$ cat config.mk
export PLATFORM = ihp-sg13g2
export DESIGN_NAME = bcd_timer_ctrl_flat
export DESIGN_NICKNAME = d
export VERILOG_FILES = /design/src/rtl/bcd_pkg.sv /design/src/rtl/bcd_timer_ctrl_if.sv /design/src/rtl/bcd_digit.sv /design/src/rtl/bcd_timer_ctrl.sv /design/src/flat_wrapper.sv
export SDC_FILE = /design/constraint.sdc
export NUM_CORES = 1
export LEC_CHECK = 0
export BUFFER_PORTS_ARGS = -buffer_cell sg13g2_buf_1
export CORE_ASPECT_RATIO = 1.4
export CORE_MARGIN = 20
export CORE_UTILIZATION = 30
export CTS_CLUSTER_DIAMETER = 60
export DETAILED_ROUTE_END_ITERATION = 8
export GPL_ROUTABILITY_DRIVEN = 0
export MAX_ROUTING_LAYER = Metal4
export PLACE_DENSITY_LB_ADDON = 0.12
export SLEW_MARGIN = 40
export SYNTH_ARGS = -nofsm -noshare
export SYNTH_HDL_FRONTEND = slang
export SYNTH_SLANG_ARGS = --single-unit
$ cat constraint.sdc
create_clock -name clk -period 2.8 [get_ports clk]
set_input_delay 0.56 -clock clk [delete_from_list [all_inputs] [get_ports clk]]
set_output_delay 0.56 -clock clk [all_outputs]
set_load 0.01 [all_outputs]
$ cat src/rtl/bcd_pkg.sv
// Shared types, constants and BCD helpers for the BCD event timer.
package bcd_pkg;

   typedef enum logic [1:0] {
      StIdle = 2'd0,
      StLoad = 2'd1,
      StRun  = 2'd2
   } state_e;

   localparam logic [3:0]  BCD_MAX    = 4'd9;
   localparam int unsigned MAX_DIGITS = 8;
   localparam int unsigned MAX_W      = 4 * MAX_DIGITS;

   function automatic logic bcd_valid(input logic [3:0] nibble);
      return nibble <= BCD_MAX;
   endfunction

   // Checks the low 'digits' nibbles of a zero-extended value.
   function automatic logic bcd_all_valid(input logic [MAX_W-1:0] value,
                                          input int unsigned digits);
      logic ok;
      ok = 1'b1;
      for (int unsigned i = 0; i < MAX_DIGITS; i++) begin
         if (i < digits && !bcd_valid(value[4*i +: 4])) begin
            ok = 1'b0;
         end
      end
      return ok;
   endfunction

endpackage

$ cat src/rtl/bcd_timer_ctrl_if.sv
// Control/status bundle between register logic and the BCD timer.
interface bcd_timer_ctrl_if #(
   parameter int unsigned Digits = 4
) ();

   logic                  start;
   logic                  stop;
   logic                  mode;
   logic [4*Digits-1:0]   preset;
   logic [4*Digits-1:0]   limit;
   logic                  tick;
   logic [4*Digits-1:0]   count;
   logic                  busy;
   logic                  done;
   logic                  err;

   modport master (
      output start, stop, mode, preset, limit, tick,
      input  count, busy, done, err
   );

   modport slave (
      input  start, stop, mode, preset, limit, tick,
      output count, busy, done, err
   );

endinterface

$ cat src/rtl/bcd_digit.sv
// One decade stage: synchronous load, count on carry-in, carry-out at 9.
module bcd_digit
   import bcd_pkg::*;
(
   input  logic       clk,
   input  logic       rst_n,
   input  logic       ld_i,
   input  logic [3:0] d_i,
   input  logic       cai_i,
   input  logic       en_i,
   output logic [3:0] q_o,
   output logic       cao_o
);

   logic [3:0] q_d, q_q;

   // Load wins over counting; a stage at 9 wraps to 0.
   always_comb begin
      q_d = q_q;
      if (ld_i) begin
         q_d = d_i;
      end else if (en_i && cai_i) begin
         q_d = (q_q == BCD_MAX) ? 4'd0 : q_q + 4'd1;
      end
   end

   // Digit register, cleared by the controller reset.
   always_ff @(posedge clk or negedge rst_n) begin
      if (!rst_n) begin
         q_q <= 4'd0;
      end else begin
         q_q <= q_d;
      end
   end

   assign q_o   = q_q;
   assign cao_o = en_i && cai_i && (q_q == BCD_MAX);

endmodule

$ cat src/rtl/bcd_timer_ctrl.sv
// Sequencer for a cascaded BCD decade counter chain with one-shot/auto-reload.
module bcd_timer_ctrl
   import bcd_pkg::*;
#(
   parameter int unsigned Digits = 4
) (
   input  logic                  clk,
   input  logic                  rst_n,
   bcd_timer_ctrl_if.slave       bus
);

   localparam int unsigned W = 4 * Digits;

   state_e         state_d, state_q;
   logic [W-1:0]   preset_d, preset_q;
   logic [W-1:0]   limit_d, limit_q;
   logic           mode_d, mode_q;
   logic           busy_d, busy_q;
   logic           done_d, done_q;
   logic           err_d, err_q;

   logic           start_ok;
   logic           hit;
   logic           capture;
   logic           ld;
   logic           cai0;
   logic           run;
   logic [W-1:0]   count_w;
   logic [Digits:0] carry;
   logic           unused_carry_top;

   assign start_ok = bcd_all_valid(MAX_W'(bus.preset), Digits) &&
                     bcd_all_valid(MAX_W'(bus.limit), Digits);
   assign hit      = (count_w == limit_q);
   assign run      = (state_q == StRun);

   // State register.
   always_ff @(posedge clk or negedge rst_n) begin
      if (!rst_n) begin
         state_q <= StIdle;
      end else begin
         state_q <= state_d;
      end
   end

   // Next-state logic; in RUN the priority is STOP > START > TICK.
   always_comb begin
      state_d = state_q;
      unique case (state_q)
         StIdle: begin
            if (bus.start && start_ok) state_d = StLoad;
         end
         StLoad: begin
            state_d = StRun;
         end
         StRun: begin
            if (bus.stop) begin
               state_d = StIdle;
            end else if (bus.start) begin
               if (start_ok) state_d = StLoad;
            end else if (bus.tick && hit && !mode_q) begin
               state_d = StIdle;
            end
         end
         default: state_d = StIdle;
      endcase
   end

   // Output decode: capture, chain load, chain carry-in and status pulses.
   always_comb begin
      capture = 1'b0;
      ld      = 1'b0;
      cai0    = 1'b0;
      done_d  = 1'b0;
      err_d   = 1'b0;
      unique case (state_q)
         StIdle: begin
            if (bus.start) begin
               if (start_ok) capture = 1'b1;
               else          err_d   = 1'b1;
            end
         end
         StLoad: begin
            ld = 1'b1;
         end
         StRun: begin
            if (bus.stop) begin
               // Abort: count holds.
            end else if (bus.start) begin
               if (start_ok) capture = 1'b1;
               else          err_d   = 1'b1;
            end else if (bus.tick) begin
               if (hit) begin
                  done_d = 1'b1;
                  // Reload replaces the increment so no tick is lost.
                  ld     = mode_q;
               end else begin
                  cai0 = 1'b1;
               end
            end
         end
         default: ;
      endcase
      busy_d = (state_d != StIdle);
   end

   // Settings are only captured on an accepted START.
   always_comb begin
      preset_d = preset_q;
      limit_d  = limit_q;
      mode_d   = mode_q;
      if (capture) begin
         preset_d = bus.preset;
         limit_d  = bus.limit;
         mode_d   = bus.mode;
      end
   end

   // Capture and status registers.
   always_ff @(posedge clk or negedge rst_n) begin
      if (!rst_n) begin
         preset_q <= '0;
         limit_q  <= '0;
         mode_q   <= 1'b0;
         busy_q   <= 1'b0;
         done_q   <= 1'b0;
         err_q    <= 1'b0;
      end else begin
         preset_q <= preset_d;
         limit_q  <= limit_d;
         mode_q   <= mode_d;
         busy_q   <= busy_d;
         done_q   <= done_d;
         err_q    <= err_d;
      end
   end

   assign carry[0] = cai0;

   for (genvar i = 0; i < Digits; i++) begin : g_digit
      bcd_digit u_digit (
         .clk   (clk),
         .rst_n (rst_n),
         .ld_i  (ld),
         .d_i   (preset_q[4*i +: 4]),
         .cai_i (carry[i]),
         .en_i  (run),
         .q_o   (count_w[4*i +: 4]),
         .cao_o (carry[i+1])
      );
   end

   // Full-chain wrap carries no flag.
   assign unused_carry_top = carry[Digits];

   assign bus.count = count_w;
   assign bus.busy  = busy_q;
   assign bus.done  = done_q;
   assign bus.err   = err_q;

endmodule

$ cat src/flat_wrapper.sv
// flat-port wrapper written by rule: the top's interface ports become plain ports
module bcd_timer_ctrl_flat import bcd_pkg::*;
#(
   parameter int unsigned Digits = 4
)
  (clk, rst_n, bus_start, bus_stop, bus_mode, bus_preset, bus_limit, bus_tick, bus_count, bus_busy, bus_done, bus_err);
  bcd_timer_ctrl_if #(.Digits(Digits)) bus_i ();
  input  logic clk;
  input  logic rst_n;
  input wire logic [$bits(bus_i.start)-1:0] bus_start;
  input wire logic [$bits(bus_i.stop)-1:0] bus_stop;
  input wire logic [$bits(bus_i.mode)-1:0] bus_mode;
  input wire logic [$bits(bus_i.preset)-1:0] bus_preset;
  input wire logic [$bits(bus_i.limit)-1:0] bus_limit;
  input wire logic [$bits(bus_i.tick)-1:0] bus_tick;
  output wire logic [$bits(bus_i.count)-1:0] bus_count;
  output wire logic [$bits(bus_i.busy)-1:0] bus_busy;
  output wire logic [$bits(bus_i.done)-1:0] bus_done;
  output wire logic [$bits(bus_i.err)-1:0] bus_err;
  assign bus_i.start = bus_start;
  assign bus_i.stop = bus_stop;
  assign bus_i.mode = bus_mode;
  assign bus_i.preset = bus_preset;
  assign bus_i.limit = bus_limit;
  assign bus_i.tick = bus_tick;
  assign bus_count = bus_i.count;
  assign bus_busy = bus_i.busy;
  assign bus_done = bus_i.done;
  assign bus_err = bus_i.err;
  bcd_timer_ctrl #(.Digits(Digits)) u_core (.clk(clk), .rst_n(rst_n), .bus(bus_i));
endmodule
==> metrics.cfg <==
[synth]
synth_fp_nets=299
synthFlopType=dfrbpq_1
ys_seq_area_share_pct=52.8
synth_cells=261
ys_warn_count=1
ys_ff_latch=54
ys_types=29
syn_avg_cell_area_um2=19.2
syn-cell-area_um2=5020

[clock_tree]
clk_pin_slew_ns=0.03
cts_setup_buffers=0
cts_tree=built
numCtsBuffers=9
cts-htree-levels=3
insertion_delay_ns=0.18
cts.sinks=54
cts_buffer_depth=2
ctsHoldBuffers=0
cts-root-buf=buf_8
post_cts_resized=0

[timing]
fin_crit_sh_pct=73.6
worst_pin_slew_ns=0.334
setup_tns_ns=0
slew_headroom_pct=86.7
slew_viol_final=0
fmax_mhz=485
timing.hold.ws_ns=0.280
period_needed_ns=2.06
finalSetupViolCount=0
hold_viol_final=0
finClkSkew_ns=0.00383
drv_fanout=0
grt_setup_unrepaired=no

[global_routing]
grt_pass1_vias=2221
grt_max_degree=9
grt-ovfl-total=0
grt_pass1_wl_mm=15.7
antenna_found_initial=0
grt.total_usage_pct=7.20

[power_and_ir_drop]
finalPower_mw=2.02
ir_worst_vdd_uv=3240
p_leak_nw=669
power.density_nw_per_um2=356

[hold_path]
min_path_type=reg -> reg
holdCritStartpoint=u_core.preset_q[12]
hold_depth=2
hold_end=u_core.g_digit[3].u_digit.q_o[0]

[die]
start_util_pct=31.2
nWellTaps=0
die_x_um=149
die_height_um=193
die-area_um2=28800
io_pins=57
rows=39
coreArea_um2=16100

[critical_path]
rr_startpoint=u_core.g_digit[3].u_digit.q_o[2]
path_max_fanout=8
reg2reg_to=u_core.g_digit[3].u_digit.q_o[2]
path_class=reg -> reg
reg2reg_depth=7
critPathRequiredTime_ns=2.86
worstSetupEndpointType=register
startpoint_type=register
cp_data_arrival_time_ns=2.12
r2r_slack_ns=0.74

[routing]
drtIter0Drc=100
route.metal3.wl_mm=4.30
via_count=2054
drt-pass1-iter-count=4
antenna_left=0
metal2_length_mm=5.85
drcViolationCount=0
routed.top_layer=Metal4
drt_wl_total_mm=10.4
wire_per_inst_um=30.7
metal4_length_um=287
via_per_inst=6.04

[cells_and_area]
regArea_um2=2650
drive_gt1_share_pct=4.41
utilization_pct=35.4
final_cells=340
multi_input_area_um2=2190
nets=378
n_antenna_cell=0
syn2layout_area_growth_pct=13.4
fill_cells=1051

[placed_design]
port_buffers=56
dp_cells=329
hpwlAfterDp_mm=8.66

[outcome]
outcome=finished, final reports clean

[flow_run]
maxCapViolCount=0

[worst max-delay path by stage]
stage	startpoint	slack [ns]	end	depth (start not counted)
after global routing	u_core.g_digit[3].u_digit.q_o[2]	0.57	u_core.g_digit[3].u_digit.q_o[2]	7
final	u_core.g_digit[3].u_digit.q_o[2]	0.74	u_core.g_digit[3].u_digit.q_o[2]	7
after global placement	bus_preset[14]	0.69	u_core.limit_q[10]	8
after detailed placement	bus_preset[14]	0.66	u_core.limit_q[8]	8
after floorplan	bus_start	1.20	u_core.g_digit[2].u_digit.q_o[1]	7
after CTS	u_core.g_digit[3].u_digit.q_o[2]	0.76	u_core.g_digit[3].u_digit.q_o[2]	7
[kinds of logic (layout without fill, tap and decap cells)]
logic type      count (synthesis)  count (layout)  share of synthesized area, %
mux                            37              37                          13.4
flops                          54              54                          52.8
buf+inv                        21             100                          3.62
compound gates                 45              45                          8.43
simple gates                   81              81                          15.2
xor+xnor                       23              23                          6.66
[sequential cells by signal, indices dropped and copies added (netlist names)]
register                    flops
u_core.bus.done                 1
u_core.bus.busy                 1
u_core.g_digit.u_digit.q_o     16
u_core.state_q                  2
u_core.bus.err                  1
u_core.preset_q                16
u_core.limit_q                 16
u_core.mode_q                   1
[placed cells by master (no fill, tap or decap), types with 2 or more instances in the layout]
master | netlist | layout
nand3_1 | 5 | 5
inv_1 | 11 | 13
nor4_2 | 2 | 2
or3_1 | 2 | 2
buf_8 | 2 | 9
buf_2 | 5 | 2
nand4_1 | 4 | 4
nor3_1 | 6 | 6
nor2_1 | 7 | 7
xor2_1 | 16 | 16
nor2b_1 | 5 | 5
xnor2_1 | 7 | 7
dfrbpq_1 | 54 | 54
and4_1 | 2 | 2
buf_1 | 2 | 76
mux2_1 | 37 | 37
o21ai_1 | 35 | 35
and2_1 | 5 | 5
nor4_1 | 8 | 8
nand2_1 | 21 | 21
a21oi_1 | 4 | 4
nand2b_1 | 9 | 9
a22oi_1 | 5 | 5
or2_1 | 2 | 2
[metrics by stage]
step	setup slack (ns)	area, µm²
detailed placement	0.656	5460
global route	0.573	5690
floorplan	1.20	5020
global placement	0.688	5460
finish	0.740	5690
CTS	0.762	5690
[metal layers]
metal | track usage (%) | up-vias
Metal4 | 0 | 0
Metal1 | - | 1116
Metal2 | 14.1 | 913
Metal5 | - | -
Metal3 | 7.47 | 25
[critical path, cell delays in order, from the launching register on]
cell and delay, ns:
dfrbpq_1 0.26, xor2_1 0.17, nor4_1 0.33, nand4_1 0.38
o21ai_1 0.22, buf_1 0.20, buf_1 0.19, mux2_1 0.19
[Yosys cell counts, types with 2 or more instances]
cell type / n / area share [%]
nand2_1: 21 / 3.0
and4_1: 2 / 0.58
or3_1: 2 / 0.51
buf_8: 2 / 0.94
nand2b_1: 9 / 1.6
nor2b_1: 5 / 0.90
inv_1: 11 / 1.2
mux2_1: 37 / 13
buf_1: 2 / 0.29
a22oi_1: 5 / 1.1
xor2_1: 16 / 4.6
buf_2: 5 / 0.90
nor2_1: 7 / 1.0
nand3_1: 5 / 0.90
and2_1: 5 / 0.90
a21oi_1: 4 / 0.72
xnor2_1: 7 / 2.0
or2_1: 2 / 0.36
nor4_1: 8 / 1.7
nor3_1: 6 / 1.1
o21ai_1: 35 / 6.3
dfrbpq_1: 54 / 53
nor4_2: 2 / 0.87
nand4_1: 4 / 0.87
[cell type report]
class | instances | share of cell area, %
multi-input combinational | 186 | 38.5
sequential | 54 | 46.5
timing repair buffer | 78 | 10.0
inverter | 11 | 1.05
clock inverter | 2 | 0.191
clock buffer | 9 | 3.73
[where the power goes]
group          total (mW)  switching [mW]  internal [mW]
Clock               0.421           0.182          0.239
Sequential           1.33          0.0866           1.24
Combinational       0.274           0.129          0.144
Total                2.02           0.398           1.62
Power figures use the tool's default switching activity.
